## config.mk

```make
export PLATFORM = asap7
export DESIGN_NAME = airi5c_uart_tx_flat
export DESIGN_NICKNAME = d
export VERILOG_FILES = /design/src/rtl/airi5c_uart_tx_if.sv /design/src/rtl/airi5c_uart_tx.sv /design/src/flat_wrapper.sv
export SDC_FILE = /design/constraint.sdc
export NUM_CORES = 1
export LEC_CHECK = 0
export BUFFER_PORTS_ARGS = -buffer_cell BUFx2_ASAP7_75t_R
export CORE_MARGIN = 2
export CORE_UTILIZATION = 40
export CORNER = TC
export DETAILED_ROUTE_END_ITERATION = 10
export GPL_ROUTABILITY_DRIVEN = 0
export PLACE_DENSITY = 0.74
export SETUP_SLACK_MARGIN = 40.0
export SYNTH_ARGS = -nofsm -noshare
export SYNTH_HDL_FRONTEND = slang
export SYNTH_SLANG_ARGS = --single-unit
export TNS_END_PERCENT = 20
```

## constraint.sdc

```tcl
# times in ps, capacitances in fF
create_clock -name clk -period 333 [get_ports clk]
set_clock_uncertainty 15 [all_clocks]
set_input_delay 49.95 -clock clk [delete_from_list [all_inputs] [get_ports clk]]
set_output_delay 49.95 -clock clk [all_outputs]
set_load 1 [all_outputs]
```

## src/rtl/airi5c_uart_tx_if.sv

```systemverilog
// FIFO-to-transmitter handshake: the FIFO presents its head word and empty flag,
// and the transmitter answers with a one-cycle pop strobe.
interface airi5c_uart_tx_if #(
    parameter int DATA_WIDTH = 8
);
    logic                  fifo_empty;
    logic [DATA_WIDTH-1:0] fifo_data;
    logic                  fifo_pop;

    modport master (
        output fifo_empty,
        output fifo_data,
        input  fifo_pop
    );

    modport slave (
        input  fifo_empty,
        input  fifo_data,
        output fifo_pop
    );
endinterface

```

## src/rtl/airi5c_uart_tx.sv

```systemverilog
// UART transmit serializer: pops one byte per frame from the TX FIFO and shifts it
// out as start, 5-8 data bits LSB first, optional parity and 1 or 2 stop bits.
module airi5c_uart_tx #(
    parameter int DATA_WIDTH = 8,
    parameter int DIV_WIDTH  = 16
) (
    input  logic                 clk,
    input  logic                 n_reset,
    input  logic                 enable,
    input  logic [DIV_WIDTH-1:0] baud_div,
    input  logic [1:0]           data_bits,
    input  logic [1:0]           parity,
    input  logic                 stop_bits,
    airi5c_uart_tx_if.slave      fifo,
    output logic                 tx,
    output logic                 busy,
    output logic                 tx_done
);

    localparam int IDX_W = (DATA_WIDTH > 1) ? $clog2(DATA_WIDTH) : 1;
    localparam logic [IDX_W-1:0]     LEN_OFFSET = IDX_W'(4);
    localparam logic [IDX_W-1:0]     IDX_ONE    = IDX_W'(1);
    localparam logic [DIV_WIDTH-1:0] CNT_ZERO   = DIV_WIDTH'(0);
    localparam logic [DIV_WIDTH-1:0] CNT_ONE    = DIV_WIDTH'(1);

    typedef enum logic [2:0] {
        IDLE   = 3'd0,
        START  = 3'd1,
        DATA   = 3'd2,
        PARITY = 3'd3,
        STOP   = 3'd4
    } state_t;

    state_t                state_r;
    logic [DIV_WIDTH-1:0]  cnt_r;
    logic [DATA_WIDTH-1:0] shift_r;
    logic [IDX_W-1:0]      bit_idx_r;
    logic                  stop_idx_r;
    logic [1:0]            data_bits_r;
    logic                  par_en_r;
    logic                  par_bit_r;
    logic                  stop2_r;
    logic                  tx_r;
    logic                  busy_r;
    logic                  tx_done_r;

    logic                  bit_end_s;
    logic                  final_bit_s;
    logic                  final_cycle_s;
    logic                  pop_s;
    logic [IDX_W-1:0]      last_idx_s;

    // XOR of the low len+5 bits; bits above the frame length do not contribute.
    function automatic logic data_parity(input logic [DATA_WIDTH-1:0] d, input logic [1:0] len);
        logic p;
        p = 1'b0;
        for (int i = 0; i < DATA_WIDTH; i++) begin
            if (i < int'(len) + 32'sd5) begin
                p = p ^ d[i];
            end else begin
                p = p;
            end
        end
        return p;
    endfunction

    // Bit-boundary decode and the FIFO pop strobe.
    always_comb begin
        bit_end_s     = (cnt_r == CNT_ZERO);
        final_bit_s   = (stop_idx_r == stop2_r);
        last_idx_s    = IDX_W'(data_bits_r) + LEN_OFFSET;
        final_cycle_s = (state_r == STOP) && final_bit_s && bit_end_s;
        if (n_reset && ((state_r == IDLE) || final_cycle_s) && enable && !fifo.fifo_empty) begin
            pop_s = 1'b1;
        end else begin
            pop_s = 1'b0;
        end
    end

    assign fifo.fifo_pop = pop_s;
    assign tx            = tx_r;
    assign busy          = busy_r;
    assign tx_done       = tx_done_r;

    // Frame FSM; tx_done is raised one edge early so it lands on the final frame cycle.
    always_ff @(posedge clk or negedge n_reset) begin
        if (!n_reset) begin
            state_r     <= IDLE;
            cnt_r       <= CNT_ZERO;
            shift_r     <= {DATA_WIDTH{1'b0}};
            bit_idx_r   <= {IDX_W{1'b0}};
            stop_idx_r  <= 1'b0;
            data_bits_r <= 2'b00;
            par_en_r    <= 1'b0;
            par_bit_r   <= 1'b0;
            stop2_r     <= 1'b0;
            tx_r        <= 1'b1;
            busy_r      <= 1'b0;
            tx_done_r   <= 1'b0;
        end else begin
            tx_done_r <= 1'b0;
            if (pop_s) begin
                shift_r     <= fifo.fifo_data;
                data_bits_r <= data_bits;
                par_en_r    <= (parity == 2'b01) || (parity == 2'b10);
                par_bit_r   <= data_parity(fifo.fifo_data, data_bits) ^ (parity == 2'b10);
                stop2_r     <= stop_bits;
                cnt_r       <= baud_div;
                bit_idx_r   <= {IDX_W{1'b0}};
                stop_idx_r  <= 1'b0;
                state_r     <= START;
                tx_r        <= 1'b0;
                busy_r      <= 1'b1;
            end else begin
                case (state_r)
                    IDLE: begin
                        tx_r   <= 1'b1;
                        busy_r <= 1'b0;
                    end
                    START: begin
                        if (bit_end_s) begin
                            state_r   <= DATA;
                            tx_r      <= shift_r[0];
                            cnt_r     <= baud_div;
                            bit_idx_r <= {IDX_W{1'b0}};
                        end else begin
                            cnt_r <= cnt_r - CNT_ONE;
                        end
                    end
                    DATA: begin
                        if (bit_end_s) begin
                            cnt_r <= baud_div;
                            if (bit_idx_r == last_idx_s) begin
                                if (par_en_r) begin
                                    state_r <= PARITY;
                                    tx_r    <= par_bit_r;
                                end else begin
                                    state_r    <= STOP;
                                    tx_r       <= 1'b1;
                                    stop_idx_r <= 1'b0;
                                    tx_done_r  <= !stop2_r && (baud_div == CNT_ZERO);
                                end
                            end else begin
                                shift_r   <= shift_r >> 1;
                                tx_r      <= shift_r[1];
                                bit_idx_r <= bit_idx_r + IDX_ONE;
                            end
                        end else begin
                            cnt_r <= cnt_r - CNT_ONE;
                        end
                    end
                    PARITY: begin
                        if (bit_end_s) begin
                            state_r    <= STOP;
                            tx_r       <= 1'b1;
                            cnt_r      <= baud_div;
                            stop_idx_r <= 1'b0;
                            tx_done_r  <= !stop2_r && (baud_div == CNT_ZERO);
                        end else begin
                            cnt_r <= cnt_r - CNT_ONE;
                        end
                    end
                    STOP: begin
                        if (bit_end_s) begin
                            if (!final_bit_s) begin
                                stop_idx_r <= 1'b1;
                                cnt_r      <= baud_div;
                                tx_done_r  <= (baud_div == CNT_ZERO);
                            end else begin
                                state_r <= IDLE;
                                tx_r    <= 1'b1;
                                busy_r  <= 1'b0;
                            end
                        end else begin
                            cnt_r     <= cnt_r - CNT_ONE;
                            tx_done_r <= final_bit_s && (cnt_r == CNT_ONE);
                        end
                    end
                    default: begin
                        state_r <= IDLE;
                        tx_r    <= 1'b1;
                        busy_r  <= 1'b0;
                    end
                endcase
            end
        end
    end

endmodule

```

## src/flat_wrapper.sv

```systemverilog
// flat-port wrapper written by rule: the top's interface ports become plain ports
module airi5c_uart_tx_flat 
#(
    parameter int DATA_WIDTH = 8,
    parameter int DIV_WIDTH  = 16
)
  (clk, n_reset, enable, baud_div, data_bits, parity, stop_bits, tx, busy, tx_done, fifo_fifo_empty, fifo_fifo_data, fifo_fifo_pop);
  airi5c_uart_tx_if #(.DATA_WIDTH(DATA_WIDTH)) fifo_i ();
  input  logic clk;
  input  logic n_reset;
  input  logic enable;
  input  logic [DIV_WIDTH-1:0] baud_div;
  input  logic [1:0] data_bits;
  input  logic [1:0] parity;
  input  logic stop_bits;
  output logic tx;
  output logic busy;
  output logic tx_done;
  input wire logic [$bits(fifo_i.fifo_empty)-1:0] fifo_fifo_empty;
  input wire logic [$bits(fifo_i.fifo_data)-1:0] fifo_fifo_data;
  output wire logic [$bits(fifo_i.fifo_pop)-1:0] fifo_fifo_pop;
  assign fifo_i.fifo_empty = fifo_fifo_empty;
  assign fifo_i.fifo_data = fifo_fifo_data;
  assign fifo_fifo_pop = fifo_i.fifo_pop;
  airi5c_uart_tx #(.DATA_WIDTH(DATA_WIDTH), .DIV_WIDTH(DIV_WIDTH)) u_core (.clk(clk), .n_reset(n_reset), .enable(enable), .baud_div(baud_div), .data_bits(data_bits), .parity(parity), .stop_bits(stop_bits), .fifo(fifo_i), .tx(tx), .busy(busy), .tx_done(tx_done));
endmodule
```

# After elaboration in Yosys (flattened, before gate mapping)
# Index checks and enable logic that the tools add are counted.
# word_totals
reg_bits	39
word_cells	150
# classes
add_sub_neg	4
n_lt_le_gt_ge	8
eq_ne	22
n_mux	69
bitwise	8
n_reduce_logical	27
# ops
op	n
$lt 4x32->1 const A	4
$lt 3x32->1 const A	2
$mux 16	4
$mux 1	42
$mux 3	12
$logic_not 16->1	2
$lt 1x32->1 const A	1
$lt 2x32->1 const A	1
$mux 8	4
$pmux 16 s2	1
$ne 3x2->1 const B	6
$eq 16x1->1 const B	1
$sub 16x1->16 const B	1
$pmux 3 s5	1
$reduce_and 7->1	2
$ne 3x3->1 const B	3
$xor 1x1->1	8
$logic_and 1x1->1	7
$eq 3x2->1 const B	2
$pmux 1 s3	2
$pmux 3 s2	1
$reduce_and 3->1	2
$reduce_bool 3->1	2
$reduce_and 5->1	1
other kinds (22)	26

# Longest topological paths before layout
# Gate-level depths: netlist (run 1).
# depth
depth_word	31
ltp_mapped	10
depth_no_buf	8

# Worst setup path after synthesis (run 1)
# OpenSTA, ideal clock, no wires.
# synth_path
path_type	reg-to-reg
start	reg u_core.cnt_r[1]
end	reg u_core.cnt_r[11]
setup_ps	24.1
arrival_ps	303.3
t_required_ps	293.9
path_slack_ps	-9.5
path_stages_with_launch	9
path_buffers	2
path_cell_list	DFFASRHQNx1 -> AND4x1 -> BUFx6f -> AND5x2 -> NOR2x2 -> OR3x1 -> BUFx2 -> AO21x1 -> OAI21x1
# synth_via
elab_chain_len	9
# synth_rtl
element	line	text
from (decl)	airi5c_uart_tx.sv:35	logic [DIV_WIDTH-1:0] cnt_r;
from (signal assigned)	airi5c_uart_tx.sv:108	cnt_r <= baud_div;
from (signal assigned)	airi5c_uart_tx.sv:124	cnt_r <= baud_div;
from (signal assigned)	airi5c_uart_tx.sv:127	cnt_r <= cnt_r - CNT_ONE;
parallel branches: the longest is 9 deep, another holds $sub 16x1->16	--	
# Parallel ways; which one is timed is not known.
# A chain may end at the register's enable or synchronous reset.

# Worst setup path in the final report (run 1)
# layout_path
start	reg u_core.cnt_r[15]
end	out fifo_fifo_pop
# layout_via
elab_chain_len	7
# layout_rtl
element	line	text
$logic_not 16->1	airi5c_uart_tx.sv:69	bit_end_s = (cnt_r == CNT_ZERO);
$logic_and 1x1->1	airi5c_uart_tx.sv:72	final_cycle_s = (state_r == STOP) && final_bit_s && bit_end_s;
$logic_or 1x1->1	airi5c_uart_tx.sv:73	if (n_reset && ((state_r == IDLE) || final_cycle_s) && enable && !fifo.fifo_empty) begin
$logic_and 1x1->1 (3 in series)	airi5c_uart_tx.sv:73	
$mux 1	airi5c_uart_tx.sv:73	
to (decl)	flat_wrapper.sv:21	output wire logic [$bits(fifo_i.fifo_pop)-1:0] fifo_fifo_pop;
# No other way between the ends.

==> results of run 1 <==
-- cells by family after synthesis --
group | Yosys count
AO/OA/AOI/OAI | 95
XOR/XNOR | 12
buffers and inverters | 43
flip-flops | 39
other | 1
AND/OR/NAND/NOR | 90
-- state kept, by name, summed over array words and instances, names as in the netlist, 2 cells and up --
name	count
u_core.bit_idx_r	3
u_core.data_bits_r	2
u_core.cnt_r	16
u_core.shift_r	8
u_core.state_r	3
-- per-layer routing --
metal | up-vias | global-route usage (%) | part of all wire, %
M6 | 0 | 0 | 0
M3 | 194 | 10.55 | 49
M2 | 1720 | 12.65 | 39
M1 | 1201 | - | -
M4 | 35 | 1.734 | 8.7
M5 | 2 | 1.315 | 3.7
M7 | - | 0 | 0
-- how the worst max path moves through the flow --
stage,slack [ps],cells past startpoint,startpoint,end
final,-6,6,u_core.cnt_r[15],fifo_fifo_pop
after global routing,-16,6,u_core.cnt_r[10],fifo_fifo_pop
after CTS,-8,6,u_core.cnt_r[10],fifo_fifo_pop
after detailed placement,0.5,7,u_core.cnt_r[3],u_core.cnt_r[6]
after global placement,7,7,u_core.cnt_r[2],u_core.cnt_r[6]
after floorplan,-2,8,u_core.cnt_r[1],u_core.cnt_r[14]
-- synth_stat cells (all sizes together) --
library cell / n
DFFASRHQN: 39
AO21: 36
INV: 29
NAND2: 22
AND3: 18
AOI21: 15
BUF: 14
AND2: 11
AND4: 11
XNOR2: 10
NOR2: 9
OA21: 9
OA211: 8
OR2: 7
AO22: 6
OAI21: 6
OAI22: 5
OR3: 4
AO32: 3
AOI22: 3
OR4: 3
AO221: 2
NAND3: 2
XOR2: 2
AND5: 1
AOI221: 1
NOR3: 1
OA22: 1
OR5: 1
TIEHI: 1
-- timing repair --
action	4_1_cts	5_1_grt
hold buffers	17	1
setup buffers	10	3
gates cloned	3	0
hold endpoints to repair	17	1
setup endpoints to repair	37	39
gates resized for setup	17	5
pin swaps	27	27
-- area by class of cell --
class,instances,share of cell area [%]
inverter,29,2.551
tie,39,3.391
clock inverter,1,0.1739
multi-input combinational,198,42.70
timing repair buffer,95,16.32
clock buffer,7,1.420
sequential,39,29.39
tap,70,4.058
-- worst max-delay path: stages (launching register included) --
cell	delay, ps
DFFASRHQNx1	68
AND4x2	44
AND5x2	43
OAI21x1	16
INVx2	13
BUFx6f	18
BUFx6f	15
-- stage by stage --
step	total power, mW	std cells
final	0.2107	478
after global routing	0.2171	478
after CTS	0.2104	474
after detailed placement	0.1259	436
after global placement	0.1257	436
after floorplan	0.1135	318
-- power groups by stage --
stage | logic (mW) | clock network [mW] | registers, mW
final | 0.0299 | 0.0849 | 0.0959
after global routing | 0.0316 | 0.0897 | 0.0958
after CTS | 0.0296 | 0.0849 | 0.0959
after detailed placement | 0.0262 | 0 | 0.0996
after global placement | 0.0261 | 0 | 0.0996
after floorplan | 0.0138 | 0 | 0.0997
==> reports/metrics.yaml, run 1 <==
status: "finished, violations left"
violations: "negative setup slack"
grt_usage_pct: 5.392
fill_cells: 461
cts_buffers: 5
synth_comb_area_leader: "compound AO/OA/AOI/OAI gates"
whs_ps: 6.290
cts_tree: "built"
p_comb_share_pct: 14.2
cts_root_buf: "BUFx2"
antennaDiodeCount: 0
vias_per_cell: 6.594
syn_avg_cell_area_sq_um: 0.1374
start_util_pct: 41.89
reg2regPathDepth: 8
fin_nets: 440
yosys.area.top_type: "DFFASRHQNx1"
placed_area_sq_um: 45.99
dr.pass1.iters: 4
r2r_start: "u_core.cnt_r[15]"
p_clk_share_pct: 40.3
placement.io_buffers: 36
final_cell_mix: "BUFx2 (58), DFFASRHQNx1 (39), TIEHIx1 (39), AO21x1 (34), BUFx3 (32)"
synthTopCellsByArea: "DFFASRHQNx1 (38%), AO21x1 (8.0%), NAND2x1 (4.8%)"
intPower_mw: 0.1487
synth-compound-area-share_pct: 27.06
regArea_sq_um: 14.78
grt_pass1_wl_um: 1385
seq_area_frac_synth_pct: 38.42
arrival_ps: 274
multi_input_area_sq_um: 21.48
maxCapViolations: 0
synthSimpleGateAreaFrac_pct: 22.81
maxSlewHeadroom_pct: 60.08
h-tree-depth: 2
drive_gt1_share_pct: 40.20
p_sw_share_pct: 29.42
synth_cells: 280
routedWlPerCell_um: 1.810
cp_max_fo: 3
drt_iter0_markers: 116
area_growth_pct: 30.73
critPathKind: "flip-flop to output pin"
hpwl_um: 632.5
fin_area_sq_um: 50.30
core_area_sq_um: 91.85
post-route-drc-count: 0
routed_wl_um: 865
hold_path_class: "input pin to async pin"
grt_max_degree: 40
clock_latency_ps: 55
clkSinkCount: 39
leakage_nw: 50.24
final_max_slew_viol_count: 0
worst_slew_pin_slew_ps: 127.7
ios: 37
rr_endpoint: "u_core.cnt_r[6]"
first_global_vias: 2884
critical_path_required_ps: 268
wl_m3_um: 422
die-area_sq_um: 190.6
worst_slack_ps: -6.403
ant_nets: 0
netlist_area_sq_um: 38.48
die_height_um: 13.81
reg2reg_slack_ps: 0.7
die_w_um: 13.81
synth-xor-area-share_pct: 5.002
min_period_ps: 339.4
synth_seq_cells: 39
ys_types: 36
cellPowerDensity_mw_per_mm2: 4188
cp-start-kind: "flip-flop"
vias: 3152
route.m4.wl_um: 75
p_sw_mw: 0.06198
fp-row-count: 35
final_common_cell: "BUFx2"
period_share_pct: 101.9
drt-m2-wl_um: 334
setup_viol: 1
yosysWarningCount: 1
hold_viol_final: 0
fin_setup_tns_ps: -6.403
pre_cts_ws_ps: 0.5176
grt_overflow: 0
seqPwrFrac_pct: 45.5
end_kind: "output pin"
ir_worst_vdd_v: 0.001931
clk_pin_slew_ps: 38
rsz0062_at_grt: "yes"
final_core_util_pct: 54.76
synth_fa_ha_area_share_pct: 0
clockBufferDepth: 2
max_freq_mhz: 2946
yosysTopAreaCellShare_pct: 38.42
Power figures use the tool's default switching activity.
==> run 2: changes to the inputs <==
--- a/config.mk
+++ b/config.mk
@@ -7,11 +7,11 @@
 export LEC_CHECK = 0
 export BUFFER_PORTS_ARGS = -buffer_cell BUFx2_ASAP7_75t_R
 export CORE_MARGIN = 2
-export CORE_UTILIZATION = 40
+export CORE_UTILIZATION = 35
 export CORNER = TC
 export DETAILED_ROUTE_END_ITERATION = 10
 export GPL_ROUTABILITY_DRIVEN = 0
-export PLACE_DENSITY = 0.74
+export PLACE_DENSITY = 0.68
 export SETUP_SLACK_MARGIN = 40.0
 export SYNTH_ARGS = -nofsm -noshare
 export SYNTH_HDL_FRONTEND = slang
==> run 2 against run 1 <==
  * The run still ends with negative setup slack unresolved
  * Clock-buffer cell count did not move
  * Combinational power barely moved
  * Setup slack got worse by 7.7 ps
  * Flip-flop and latch count did not move
  * Routed wire length fell by 2.3%
  * Critical path depth did not move
  * Total power fell by 1.3%
  * Clock power fell by 3.2%
  * Sequential power barely moved
  * Non-clock buffer count fell by 1
  * Critical path type unchanged
==> reports/metrics.yaml, run 2 (synthesized netlist as in run 1, its figures left out) <==
status: "finished, violations left"  # unchanged
violations: "negative setup slack"  # unchanged
worst_slew_pin_slew_ps: 119.9  # was 127.7 ps
post-route-drc-count: 0  # unchanged
fin_area_sq_um: 50.51  # was 50.30 sq um
holdPathEnd: "u_core.cnt_r[3]"
drive_gt1_share_pct: 41.38  # was 40.20%
cellPowerDensity_mw_per_mm2: 4117  # was 4188 mW/mm^2
cts_tree: "built"  # unchanged
drt-m2-wl_um: 340  # was 334 um
top_regs: "u_core.cnt_r x16, u_core.shift_r x8"  # unchanged
placed_area_sq_um: 46.51  # was 45.99 sq um
fp-row-count: 38  # was 35
final_cell_mix: "BUFx2 (57), DFFASRHQNx1 (39), TIEHIx1 (39), AO21x1 (34), BUFx3 (31)"  # was BUFx2 (58), DFFASRHQNx1 (39), TIEHIx1 (39), AO21x1 (34), BUFx3 (32)
path_cells: "AND4x2, AND5x2, OAI21x1, INVx2, BUFx6f, BUFx6f"  # unchanged
fin_nets: 439  # was 440
final_common_cell: "BUFx2"  # unchanged
placement.io_buffers: 36  # unchanged
grt_max_degree: 40  # unchanged
max_freq_mhz: 2881  # was 2946 MHz
cp_max_fo: 3  # unchanged
hold_viol_final: 0  # unchanged
reg2regPathDepth: 10  # was 8
cp-start-kind: "flip-flop"  # unchanged
clock_latency_ps: 54  # was 55 ps
critical_path_required_ps: 268  # about the same
r2r_start: "u_core.cnt_r[10]"  # was u_core.cnt_r[15]
whs_path_depth: 3
first_global_vias: 2787  # was 2884
area_growth_pct: 31.26  # was 30.73%
die_height_um: 14.48  # was 13.81 um
critical_path.most_common_cell: "BUFx6f"  # unchanged
grtUsagem4_pct: 1.830  # was 1.734%
p_total_mw: 0.2080  # was 0.2107 mW
final_core_util_pct: 47.23  # was 54.76%
die_w_um: 14.48  # was 13.81 um
largest-register: "u_core.cnt_r"  # unchanged
clockBufferDepth: 2  # unchanged
end_kind: "output pin"  # unchanged
whs_ps: 5.239  # was 6.290 ps
min_period_ps: 347.1  # was 339.4 ps
dr.pass1.iters: 2  # was 4
grt-busiest-layer: "M2"  # unchanged
fill_cells: 522  # was 461
hold_path_class: "input pin to flip-flop"  # was input pin to async pin
rsz0062_at_grt: "yes"  # unchanged
reg2reg_slack_ps: 5  # was 0.7 ps
route.m4.wl_um: 74  # was 75 um
leakage_nw: 50.84  # was 50.24 nW
cp_slowest_stage_delay_ps: 68  # about the same
ant_nets: 0  # unchanged
final_max_slew_viol_count: 0  # unchanged
ir_worst_vdd_v: 0.002142  # was 0.001931 V
vias: 3073  # was 3152
m2_usage_pct: 11.47  # was 12.65%
setup_viol: 1  # unchanged
worst_slack_ps: -14.15  # was -6.403 ps
clk_pin_slew_ps: 37  # was 38 ps
start_util_pct: 35.98  # was 41.89%
wl_m3_um: 402  # was 422 um
antennaDiodeCount: 0  # unchanged
clkSinkCount: 39  # unchanged
grt_overflow: 0  # unchanged
critPathSlowestCell: "DFFASRHQNx1"  # unchanged
routedWlPerCell_um: 1.753  # was 1.810 um
h-tree-depth: 2  # unchanged
grt_pass1_wl_um: 1378  # was 1385 um
rr_endpoint: "u_core.stop_idx_r"  # was u_core.cnt_r[6]
drt_iter0_markers: 69  # was 116
vias_per_cell: 6.376  # was 6.594
largest_reg_flops: 16  # unchanged
ios: 37  # unchanged
fin_setup_tns_ps: -14.15  # was -6.403 ps
maxSlewHeadroom_pct: 62.52  # was 60.08%
cts_root_buf: "BUFx2"  # unchanged
grt_usage_pct: 4.890  # was 5.392%
die-area_sq_um: 209.8  # was 190.6 sq um
worstHoldStart: "baud_div[3]"
period_share_pct: 104.2  # was 101.9%
cts_buffers: 5  # unchanged
critPathKind: "flip-flop to output pin"  # unchanged
maxCapViolations: 0  # unchanged
hpwl_um: 645.1  # was 632.5 um
grt.m3_usage_pct: 9.285  # was 10.55%
core_area_sq_um: 106.9  # was 91.85 sq um
arrival_ps: 282  # was 274 ps
routed_wl_um: 845  # was 865 um
-- run 2: cell types whose count changed in the layout (fill, tap and decap cells not counted), sizes merged --
cell  before  now
INV       30   29
BUF      102  101
-- run 2: worst max-delay path: cells and delay by family, from the launching register on --
kind	cells	cell delay (ps)
and+or+nand+nor	2	93
DFF	1	68
buffers and inverters	3	48
AOI/OAI and AO/OA	1	18
-- run 2: worst max path at each step --
| stage | start | end | slack, ps | cells after the start |
|---|---|---|---|---|
| floorplan | u_core.cnt_r[1] | u_core.cnt_r[14] | -2 | 8 |
| global placement | u_core.cnt_r[5] | u_core.cnt_r[4] | 14 | 6 |
| detailed placement | u_core.cnt_r[5] | u_core.shift_r[0] | 10 | 7 |
| CTS | u_core.cnt_r[2] | fifo_fifo_pop | -14 | 6 |
| global route | u_core.cnt_r[10] | fifo_fifo_pop | -21 | 6 |
| finish | u_core.cnt_r[10] | fifo_fifo_pop | -14 | 6 |
-- run 2: report_power, final --
part	switching (mW)	internal, mW
clock network	0.0443	0.0379
registers	0	0.0960
logic	0.0140	0.0156
total	0.0584	0.150
-- run 2: per-stage QoR --
step | instances | setup slack (ps)
CTS | 477 | -13.74
detailed placement | 444 | 10.08
global route | 482 | -21.41
global placement | 444 | 13.89
finish | 482 | -14.15
floorplan | 318 | -1.750
-- run 2: final cells by class --
class | count | area, sq um | area share [%]
clock buffers | 7 | 0.7436 | 1.472
inverters | 29 | 1.283 | 2.540
repair buffers | 94 | 8.223 | 16.28
multi-input cells | 198 | 21.55 | 42.67
flip-flops and latches | 39 | 14.78 | 29.27
well taps | 76 | 2.216 | 4.388
tie cells | 39 | 1.706 | 3.378
-- run 2: timing repair --
item                                    CTS  global route
endpoints found under the setup margin   38            37
gates resized for setup                  10            11
hold buffers                             16             1
setup buffers                            10             3
pin swaps                                12            42
cloned                                    0             1
endpoints found under the hold margin    16             1
-- run 2: metal layers --
layer | up-vias | share of wire [%]
M3 | 170 | 48
M4 | 25 | 8.8
M5 | 0 | 3.2
M1 | 1197 | -
M2 | 1681 | 40
M7 | - | 0
M6 | 0 | 0
